File: config.mk
export PLATFORM = asap7
export DESIGN_NAME = autotype_sequencer
export DESIGN_NICKNAME = d
export VERILOG_FILES = /design/src/rtl/autotype_sequencer.sv
export SDC_FILE = /design/constraint.sdc
export NUM_CORES = 1
export LEC_CHECK = 0
export CAP_MARGIN = 20
export CORE_ASPECT_RATIO = 1.4
export CORE_UTILIZATION = 50
export CORNER = TC
export DETAILED_ROUTE_END_ITERATION = 16
export DONT_BUFFER_PORTS = 1
export PLACE_DENSITY = 0.77
export SETUP_SLACK_MARGIN = 40.0
export SLEW_MARGIN = 20
export SYNTH_ARGS = -nofsm -noshare
export SYNTH_HDL_FRONTEND = slang
export SYNTH_SLANG_ARGS = --single-unit
File: constraint.sdc
# times in ps, capacitances in fF
create_clock -name clk -period 460 [get_ports clk]
set_clock_uncertainty 20 [all_clocks]
set_input_delay 69 -clock clk [delete_from_list [all_inputs] [get_ports clk]]
set_output_delay 69 -clock clk [all_outputs]
set_load 0.5 [all_outputs]
File: src/rtl/autotype_sequencer.sv
// Scripted boot-key injector: replays a fixed sequence of target-reset and key
// presses after reset or on request, merged with the manual buttons.
//
// state  | meaning
// -------+------------------------------------------------------------
// IDLE   | waiting for auto-start (first clock after reset) or start
// PRESS  | driving the current script entry for PHASE_CYCLES clocks
// GAP    | script outputs released for PHASE_CYCLES clocks
// DONE   | script finished, waiting for start to replay it
module autotype_sequencer #(
    parameter int N_KEYS       = 4,
    parameter int N_STEPS      = 8,
    parameter int PHASE_CYCLES = 2**22,
    parameter logic [N_STEPS*(N_KEYS+2)-1:0] SCRIPT =
        {6'h00, 6'h21, 6'h00, 6'h01, 6'h01, 6'h04, 6'h02, 6'h10},
    parameter bit AUTO_START   = 1'b1,
    parameter bit REPEAT       = 1'b0,
    localparam int SW = (N_STEPS > 1) ? $clog2(N_STEPS) : 1
) (
    input  logic              clk,
    input  logic              reset,
    input  logic              start,
    input  logic              abort,
    input  logic              n_reset_in,
    input  logic [N_KEYS-1:0] keys_in,
    output logic              n_reset_out,
    output logic [N_KEYS-1:0] keys_out,
    output logic              busy,
    output logic              done,
    output logic [SW-1:0]     step
);

    localparam int W  = N_KEYS + 2;
    localparam int TW = (PHASE_CYCLES > 1) ? $clog2(PHASE_CYCLES) : 1;
    localparam logic [TW-1:0] TIMER_LAST = TW'(PHASE_CYCLES - 1);
    localparam logic [SW-1:0] STEP_LAST  = SW'(N_STEPS - 1);

    typedef enum logic [1:0] {
        S_IDLE  = 2'd0,
        S_PRESS = 2'd1,
        S_GAP   = 2'd2,
        S_DONE  = 2'd3
    } state_t;

    state_t        state, state_nxt;
    logic [SW-1:0] step_nxt;
    logic [TW-1:0] timer, timer_nxt;
    logic          auto_pend;
    logic [W-1:0]  entry, entry_nxt;
    logic          timer_done, last_entry, press_nxt;

    assign entry      = SCRIPT[step*W +: W];
    assign entry_nxt  = SCRIPT[step_nxt*W +: W];
    assign timer_done = (timer == TIMER_LAST);
    assign last_entry = entry[W-1] || (step == STEP_LAST);
    assign press_nxt  = (state_nxt == S_PRESS);

    // Next-state, step and phase-timer logic; abort overrides everything.
    always_comb begin
        state_nxt = state;
        step_nxt  = step;
        timer_nxt = timer;
        case (state)
            S_IDLE: begin
                if ((AUTO_START && auto_pend) || start) begin
                    state_nxt = S_PRESS;
                    step_nxt  = '0;
                    timer_nxt = '0;
                end
            end
            S_PRESS: begin
                if (timer_done) begin
                    state_nxt = S_GAP;
                    timer_nxt = '0;
                end else begin
                    timer_nxt = timer + 1'b1;
                end
            end
            S_GAP: begin
                if (timer_done) begin
                    timer_nxt = '0;
                    if (last_entry) begin
                        state_nxt = REPEAT ? S_PRESS : S_DONE;
                        step_nxt  = REPEAT ? '0 : step;
                    end else begin
                        state_nxt = S_PRESS;
                        step_nxt  = step + 1'b1;
                    end
                end else begin
                    timer_nxt = timer + 1'b1;
                end
            end
            S_DONE: begin
                if (start) begin
                    state_nxt = S_PRESS;
                    step_nxt  = '0;
                    timer_nxt = '0;
                end
            end
            default: state_nxt = S_IDLE;
        endcase
        if (abort) begin
            state_nxt = S_IDLE;
            step_nxt  = '0;
            timer_nxt = '0;
        end
    end

    // State registers; outputs are registered from next-state values so they
    // line up with the state, and manual inputs appear one clock later.
    always_ff @(posedge clk or posedge reset) begin
        if (reset) begin
            state       <= S_IDLE;
            step        <= '0;
            timer       <= '0;
            auto_pend   <= 1'b1;
            n_reset_out <= 1'b0;
            keys_out    <= '0;
            busy        <= 1'b0;
            done        <= 1'b0;
        end else begin
            state       <= state_nxt;
            step        <= step_nxt;
            timer       <= timer_nxt;
            auto_pend   <= 1'b0;
            n_reset_out <= n_reset_in & ~(press_nxt & entry_nxt[N_KEYS]);
            keys_out    <= keys_in | (press_nxt ? entry_nxt[N_KEYS-1:0] : '0);
            busy        <= (state_nxt == S_PRESS) || (state_nxt == S_GAP);
            done        <= (state_nxt == S_DONE);
        end
    end

endmodule

==> flow_summary_export.csv, run 1 <==
group,metric,value,unit
outcome,status,"complete, no violations",
sta,worstMarginPinSlew,134.0,ps
yosys,netlist.area_leader.share,0.4759,
yosys,yosysUniqueCellTypes,32,
yosys,synth-seq-cells,35,
yosys,synth-async-reset-ratio,1.000,
layout,multi_input_area,12.87,um2
sta,fin_crit_sh,0.8409,
clock_tree,insertion_delay,50,ps
global_routing,grt-ovfl-total,0,
clock_tree,clock-root-buffer,"BUFx2",
critical_path,reg2reg_depth,8,
yosys,synth.top_cells.by_area,"DFFASRHQNx1 48%, OAI21x1 5.0%, AND3x1 4.7%",
clock_tree,clock_sinks,35,
placement,portBuffers,0,
layout,area_growth_syn_to_layout,13.34,%
power,power.density,3537,mW/mm2
drt,dr.pass1.iters,3,
floorplanning,fp.dieW,8.310,um
placement,gp_congestion,0.5237,
critical_path,critPathKind,"reg2reg",
clock_tree,path_clk_slew,28,ps
critical_path,endpoint_kind,"flip-flop",
drt,drc,0,
job,drv_cap,0,
drt,ant_nets,0,
power,leakage,19.56,nW
layout,num_antenna_cells,0,
critical_path,startpoint_type,"flip-flop",
clock_tree,ctsHoldBuffers,6,
global_routing,grt_max_degree,22,
floorplanning,fp.dieArea,90.03,um2
layout,nFillCells,327,
clock_tree,cts.path.max_buffers,2,
floorplanning,coreArea,54.12,um2
sta,setup_viol,0,
yosys,netlist_area,27.88,um2
yosys,ys_warn_count,1,
critical_path,crit_arrival,401,ps
clock_tree,cts_setup_buffers,0,
critical_path,reg2reg_to,"keys_out[1]$_DFF_PP0_",
layout,drive_gt1_frac,0.2478,
floorplanning,rows,32,
critical_path,worstPathRequired,474,ps
floorplanning,initial_core_util,0.5151,
critical_path,rrSetupSlack,73,ps
sta,final.setup.tns,0,ps
drt,routed_wl,451,um
sta,slew_violations,0,
yosys,syn_inst,186,
layout,fin_nets,236,
sta,rsz0062_at_grt,"false",
yosys,syn_avg_cell_area,0.1499,um2
sta,max_freq,2585,MHz
yosys,synth_common_cells,"35 x DFFASRHQNx1, 19 x INVx1, 15 x AND3x1, 15 x OR3x1, 12 x OAI21x1",
floorplanning,fp.dieH,10.83,um
worst_hold_path,hp-class,"in2async",
clock_tree,cts_resized,0,
layout,seqCellArea,13.27,um2
drt,drt_iter0_drc,39,
clock_tree,numCtsBuffers,5,
clock_tree,htree_levels,2,
yosys,synth_top_area_cell,"DFFASRHQNx1",
global_routing,grt_pass1_wl,754,um
drt,viasPerCell,6.072,
clock_tree,cts_tree,"built",
global_routing,grtUsageTotal,0.06666,
sta,slew_headroom,0.5813,
global_routing,grt_pass1_vias,1680,
layout,post-route-util,0.5838,
yosys,synth_seq_area_share,0.4759,
critical_path,critical_path.max_fanout,6,
critical_path,r2r_start,"timer[0]$_DFFE_PP0P_",
placement,hpwl,346.5,um
sta,finalHoldViolations,0,
floorplanning,ios,19,
yosys,dominantRegCellSynth,"DFFASRHQNx1",
yosys,yosysMostFrequentCell,"DFFASRHQNx1",
drt,num_vias,1761,
sta,fin_crit,386.8,ps
drt,routedWlPerCell,1.555,um
power,ir_worst_vdd,872.3,uV
-- sequential cells by signal, indices dropped and copies added (netlist names) --
name	count
timer	22
step	3
done	1
busy	1
auto_pend	1
keys_out	4
n_reset_out	1
state	2
-- cell usage in the layout (no fill, tap or decap), drive strengths merged, types with 4 or more instances in the layout --
cell type   n
NAND2      11
OR2         7
AND3       16
AOI21       4
INV        21
TIEHI      35
NOR2        6
AND2       11
OA211       4
OAI21      12
XOR2        6
OR4         8
DFFASRHQN  35
AO21        6
OR3        15
BUF        14
-- cell type report --
type,count,area share
repair buffers,8,0.01938
tie cells,36,0.04984
multi-input cells,120,0.4075
clock buffers,6,0.01384
well taps,64,0.05907
inverters,21,0.03046
flip-flops and latches,35,0.4199
-- kinds of logic (layout without fill, tap and decap cells) --
family                 count (synthesis)  count (layout)  share of synthesized area
AND/OR/NAND/NOR                       79              79                     0.2667
flip-flops                            35              35                     0.4759
buffers and inverters                 29              35                    0.05910
other                                  2              36                   0.003138
XOR/XNOR                               8               8                    0.04603
AO/OA/AOI/OAI                         33              33                     0.1491
-- report_power, final --
| part | switching [mW] | internal (mW) | leakage [nW] |
|---|---|---|---|
| logic | 0.0103 | 0.00522 | 14.0 |
| clock network | 0.0265 | 0.0133 | 0.409 |
| registers | 0.00153 | 0.0549 | 5.19 |
-- metal layers --
metal / GRT usage / up-vias / routed length (um)
M7: 0 / - / 0
M6: 0 / 0 / 0
M5: 0.02963 / 0 / 18
M4: 0.02423 / 21 / 31
M3: 0.1500 / 91 / 259
M2: 0.1197 / 978 / 141
M1: - / 671 / -
-- worst max-delay path by stage --
stage                               startpoint               endpoint  slack [ps]  cells after the start
after floorplan                          abort   timer[7]$_DFFE_PP0P_         102                      8
after global placement    timer[0]$_DFFE_PP0P_  timer[18]$_DFFE_PP0P_          84                      6
after detailed placement  timer[8]$_DFFE_PP0P_  keys_out[1]$_DFF_PP0_          81                      8
after CTS                 timer[8]$_DFFE_PP0P_  keys_out[1]$_DFF_PP0_          73                      8
after global routing      timer[0]$_DFFE_PP0P_  keys_out[1]$_DFF_PP0_          64                      8
final                     timer[0]$_DFFE_PP0P_  keys_out[1]$_DFF_PP0_          73                      8
-- stage by stage --
step | area [um2] | hold slack, ps | instances | power (mW) | worst slack (ps)
after floorplan | 29.36 | 35.17 | 220 | 0.07203 | 102.4
after global placement | 30.72 | 36.62 | 278 | 0.07246 | 84.39
after detailed placement | 30.72 | 37.10 | 278 | 0.07264 | 81.08
after CTS | 31.59 | 6.144 | 290 | 0.1128 | 73.43
after global routing | 31.59 | 3.305 | 290 | 0.1164 | 63.60
final | 31.59 | 6.613 | 290 | 0.1118 | 73.19
-- worst max-delay path: stages, from the launching register on --
cell,delay [ps]
DFFASRHQNx1,79
OR4x2,54
OR4x1,53
BUFx3,36
OR4x1,46
NAND3x2,27
NAND2x1,21
INVx3,12
AO31x2,21
(Power assumes the default switching activity.)
==> run 2, diff against run 1 <==
- PLACE_DENSITY: 0.77 -> 0.79
- clock period: 460 -> 330 ps (I/O delays scaled with it)
==> run 2 against run 1 <==
Critical path type unchanged. Via count rose by 16%. Critical path depth fell by 1. Combinational power rose by 110%. Sequential share of layout area fell by 7.0 points. Non-clock buffer count rose by 54. Hold slack got worse by 41 ps. The flow now finishes with violations (negative hold slack, negative setup slack). Sequential power rose by 38%. First-iteration DRC count fell by 23%. Cell area rose by 20%. Critical endpoint is now keys_out[2]$_DFF_PP0_. Core utilization rose by 12 points.
==> flow_summary_export.csv, run 2 (synthesized netlist as in run 1, its figures left out) <==
group,metric,value,unit
outcome,status,"finished with violations",
outcome,violations,"negative hold slack, negative setup slack",
global_routing,grt_max_degree,21,
clock_tree,insertion_delay,52,ps
layout,fin_nets,290,
drt,ant_nets,0,
layout,mostFrequentLayoutCells,"48 x BUFx3, 35 x DFFASRHQNx1, 35 x TIEHIx1",
clock_tree,numCtsBuffers,5,
drt,viasPerCell,5.882,
power,ir_worst_vdd,1472,uV
clock_tree,htree_levels,2,
sta,slew_headroom,0.5758,
sta,fin_crit,343.8,ps
sta,max_freq,2908,MHz
critical_path,endpoint_kind,"flip-flop",
floorplanning,rows,32,
clock_tree,cts_tree,"built",
floorplanning,fp.dieW,8.310,um
layout,design_area,37.89,um2
critical_path,critPathKind,"reg2reg",
floorplanning,fp.dieArea,90.03,um2
drt,routed-wl-m4,44,um
drt,drc,0,
floorplanning,ios,19,
sta,setup_viol,25,
sta,fin_crit_sh,1.042,
layout,final_common_cell,"BUFx3",
critical_path,crit_arrival,360,ps
placement,dp_cells,317,
drt,routed_wl,496,um
critical_path,critical_path.max_fanout,6,
drt,drt_iter0_drc,30,
critical_path,startpoint_type,"flip-flop",
layout,area_growth_syn_to_layout,35.93,%
placement,gp_congestion,0.5250,
global_routing,grt_pass1_vias,1983,
power,power.density,5036,mW/mm2
sta,rsz0062_at_grt,"true",
drt,wl_m3,277,um
clock_tree,clock-root-buffer,"BUFx2",
layout,max_flop_register,"timer",
clock_tree,ctsHoldBuffers,8,
sta,final.setup.tns,-131.9,ps
layout,drive_gt1_frac,0.4078,
placement,hpwl,368.3,um
layout,fin_cells,346,
drt,routedWlPerCell,1.434,um
global_routing,grt-ovfl-total,0,
placement,portBuffers,0,
clock_tree,cts.path.max_buffers,2,
floorplanning,initial_core_util,0.5151,
power,leakage,33.06,nW
floorplanning,coreArea,54.12,um2
drt,num_vias,2035,
layout,nFillCells,267,
sta,finalHoldViolations,6,
clock_tree,clock_sinks,35,
job,drv_cap,0,
critical_path,worstPathRequired,346,ps
global_routing,grtUsageTotal,0.07329,
layout,num_antenna_cells,0,
drt,dr.pass1.iters,3,
worst_hold_path,hp-class,"in2reg",
sta,setup_ws,-13.83,ps
sta,worstMarginPinSlew,135.8,ps
floorplanning,fp.dieH,10.83,um
global_routing,grt_pass1_wl,856,um
placement,place_area,34.73,um2
sta,holdWs,-34.04,ps
sta,slew_violations,0,
clock_tree,path_clk_slew,33,ps
drt,m2_length,157,um
layout,largestRegisters,"timer x22, keys_out x4, step x3",
layout,largest_register_ffs,22,
run 2: cell count changes in the layout (fill, tap and decap cells not counted), moves of 2 or more:
cell	delta
BUFx3	+46
BUFx12f	+2
BUFx6f	+4
AND2x4	+8
AND2x2	-8
run 2: report_power, final:
part           switching [mW]  internal [mW]  total (mW)
logic                  0.0174         0.0148      0.0323
registers             0.00120         0.0765      0.0777
clock network          0.0415         0.0394      0.0809
total                  0.0601          0.131       0.191
run 2: final cells by class:
cell class                 instances  area, um2  share of cell area
timing repair buffer              62      5.890              0.1554
sequential                        35      13.27              0.3501
tap                               64      1.866             0.04925
clock buffer                       7     0.7436             0.01962
multi-input combinational        120      13.50              0.3563
clock inverter                     1    0.07290            0.001924
tie                               36      1.575             0.04155
inverter                          21     0.9769             0.02578
run 2: path summary, 6_finish.rpt:
check | end | from | slack [ps] | depth (start not counted)
max | keys_out[2]$_DFF_PP0_ | timer[0]$_DFFE_PP0P_ | -14 | 7
min | busy$_DFF_PP0_ | abort | -34 | 1
max reg2reg | keys_out[2]$_DFF_PP0_ | timer[0]$_DFFE_PP0P_ | -14 | 7
min reg2reg | timer[21]$_DFFE_PP0P_ | timer[21]$_DFFE_PP0P_ | 35 | 1
max in group asynchronous | timer[9]$_DFFE_PP0P_ | reset | 191 | 3
min in group asynchronous | keys_out[1]$_DFF_PP0_ | reset | 4 | 2
run 2: critical path, cell delays in order, from the launching register on:
cell,delay [ps]
DFFASRHQNx1,68
OR4x2,54
OR4x1,51
BUFx3,29
OA31x2,26
AOI21x1,18
AND3x2,38
AO31x2,23
run 2: metrics by stage:
step | worst slack, ps | total power, mW | utilization
floorplan | -19.63 | 0.1026 | -
global placement | -6.366 | 0.1063 | 0.6417
detailed placement | -12.34 | 0.1066 | 0.6417
CTS | -15.43 | 0.1895 | 0.6899
global route | -18.77 | 0.1967 | 0.7002
finish | -13.83 | 0.1908 | 0.7002
run 2: what timing repair did:
item,CTS,global route
gates resized for setup,8,2
endpoints found under the setup margin,32,33
pin swaps,13,14
setup buffers,8,5
hold endpoints to repair,24,6
gates cloned,0,0
run 2: layer usage:
| metal | part of all wire | up-vias | track usage |
|---|---|---|---|
| M4 | 0.089 | 22 | 0.02423 |
| M6 | 0 | 0 | 0 |
| M7 | 0 | - | 0 |
| M3 | 0.56 | 103 | 0.1622 |
| M1 | - | 781 | - |
| M5 | 0.032 | 0 | 0.02500 |
| M2 | 0.32 | 1129 | 0.1442 |
==> run 3, diff against run 2 <==
- BUFFER_PORTS_ARGS: not set -> -buffer_cell BUFx2_ASAP7_75t_R
- DONT_BUFFER_PORTS: 1 -> not set
- PLACE_DENSITY: 0.79 -> 0.82
==> run 3 against run 2 <==
The run ends with negative setup slack unresolved. First-iteration DRC count is 63% higher. Non-clock buffer count increased by 23. Total power grew 1.5%. Critical path type unchanged.
==> flow_summary_export.csv, run 3 (synthesized netlist as in run 1, its figures left out) <==
group,metric,value,unit
outcome,status,"finished with violations",
outcome,violations,"negative setup slack",
layout,max_flop_register,"timer",
critical_path,startpoint_type,"flip-flop",
clock_tree,cts_tree,"built",
clock_tree,numCtsBuffers,5,
drt,viasPerCell,5.731,
clock_tree,cts.path.max_buffers,2,
floorplanning,ios,19,
power,power.density,4885,mW/mm2
sta,slew_headroom,0.6460,
sta,worstMarginPinSlew,113.3,ps
sta,holdWs,3.605,ps
layout,fin_nets,313,
layout,final_common_cell,"BUFx3",
placement,gp_congestion,0.5199,
layout,num_antenna_cells,0,
floorplanning,fp.dieH,10.83,um
clock_tree,clock_sinks,35,
sta,slew_violations,0,
critical_path,critical_path.max_fanout,6,
placement,dp_cells,340,
placement,portBuffers,18,
drt,routedWlPerCell,1.467,um
placement,hpwl,394.1,um
global_routing,grt_pass1_wl,881,um
critical_path,critical_path.startpoint,"timer[3]$_DFFE_PP0P_",
drt,ant_nets,0,
critical_path,crit_arrival,363,ps
worst_hold_path,min_to,"keys_out[2]$_DFF_PP0_",
sta,max_freq,2884,MHz
floorplanning,initial_core_util,0.5151,
layout,drive_gt1_frac,0.4474,
worst_hold_path,min_path_cells,3,
drt,drc,0,
critical_path,crit_path_max_incr_delay,67,ps
drt,dr.pass1.iters,2,
floorplanning,coreArea,54.12,um2
floorplanning,fp.dieW,8.310,um
floorplanning,fp.dieArea,90.03,um2
drt,routed_wl,540,um
worst_hold_path,min_from,"keys_in[2]",
layout,fin_cells,368,
critical_path,reg2reg_depth,7,
global_routing,grt_max_degree,24,
critical_path,rrSetupSlack,-17,ps
clock_tree,clock-root-buffer,"BUFx2",
critical_path,crit_slowest_cell,"DFFASRHQNx1",
layout,largestRegisters,"timer x22, keys_out x4, step x3",
worst_hold_path,hp-class,"in2reg",
critical_path,path_cells,"OR4x2 > OR4x1 > BUFx3 > OA31x2 > AOI21x1 > AND3x2 > AO31x2",
sta,setup_ws,-16.78,ps
global_routing,grt_pass1_vias,2102,
sta,setup_viol,28,
job,drv_cap,0,
layout,largest_register_ffs,22,
global_routing,grtUsageTotal,0.07648,
sta,rsz0062_at_grt,"true",
drt,num_vias,2109,
critical_path,r2r_start,"timer[3]$_DFFE_PP0P_",
sta,fin_crit_sh,1.051,
sta,fin_crit,346.8,ps
power,ir_worst_vdd,1404,uV
drt,drt_iter0_drc,49,
critical_path,endpoint_kind,"flip-flop",
floorplanning,rows,32,
global_routing,grt-ovfl-total,0,
critical_path,worstPathRequired,346,ps
critical_path,reg2reg_to,"keys_out[2]$_DFF_PP0_",
sta,finalHoldViolations,0,
critical_path,critPathKind,"reg2reg",
clock_tree,insertion_delay,52,ps
layout,area_growth_syn_to_layout,42.21,%
clock_tree,htree_levels,2,
layout,mostFrequentLayoutCells,"52 x BUFx3, 35 x DFFASRHQNx1, 35 x TIEHIx1",
clock_tree,path_clk_slew,32,ps
power,leakage,35.73,nW
## run 3: cell count changes in the layout (fill, tap and decap cells not counted), sizes merged
cell  before  now
BUF       69   92
INV       22   21
## run 3: cell type report
class                      count  area (um2)
tap                           64       1.866
sequential                    35       13.27
timing repair buffer          85       7.771
clock buffer                   7      0.7436
tie                           36       1.575
inverter                      21      0.9769
multi-input combinational    120       13.44
fill                         249       14.48
## run 3: worst max-delay path by stage
stage | slack (ps) | end
final | -17 | keys_out[2]$_DFF_PP0_
after global routing | -22 | keys_out[2]$_DFF_PP0_
after CTS | -12 | keys_out[2]$_DFF_PP0_
after detailed placement | -15 | keys_out[2]$_DFF_PP0_
after global placement | -10 | keys_out[1]$_DFF_PP0_
after floorplan | -20 | n_reset_out$_DFF_PP0_
## run 3: power by group
group | internal [mW] | switching, mW
Combinational | 0.0178 | 0.0190
Sequential | 0.0765 | 0.00116
Clock | 0.0382 | 0.0410
## run 3: worst max-delay path, delay by kind of cell, from the launching register on
kind                   cells  cell delay, ps
AOI/OAI and AO/OA          3              67
buffers and inverters      1              31
DFF                        1              67
and+or+nand+nor            3             145
## run 3: repair_timing
action,in CTS,in global routing
endpoints found under the setup margin,33,33
pin swaps,13,4
setup buffers,7,7
hold buffers,6,1
resized for setup,10,2
endpoints found under the hold margin,15,1
## run 3: per-stage QoR
step	cell area [um2]	power (mW)	utilization	TNS, ps	setup slack [ps]
floorplan	30.03	0.1026	-	-90.16	-19.63
global placement	36.36	0.1106	0.6719	-112.0	-10.43
detailed placement	36.36	0.1110	0.6719	-207.6	-15.02
CTS	38.84	0.1928	0.7177	-82.36	-12.25
global route	39.64	0.1994	0.7325	-323.3	-22.06
finish	39.64	0.1937	0.7325	-203.9	-16.78
## run 3: layer usage
layer | vias up | global-route usage | wire length (um)
M7 | - | 0 | 0
M6 | 0 | 0 | 0
M5 | 0 | 0.02639 | 21
M4 | 20 | 0.02097 | 39
M3 | 97 | 0.1766 | 304
M2 | 1166 | 0.1452 | 174
M1 | 826 | - | -
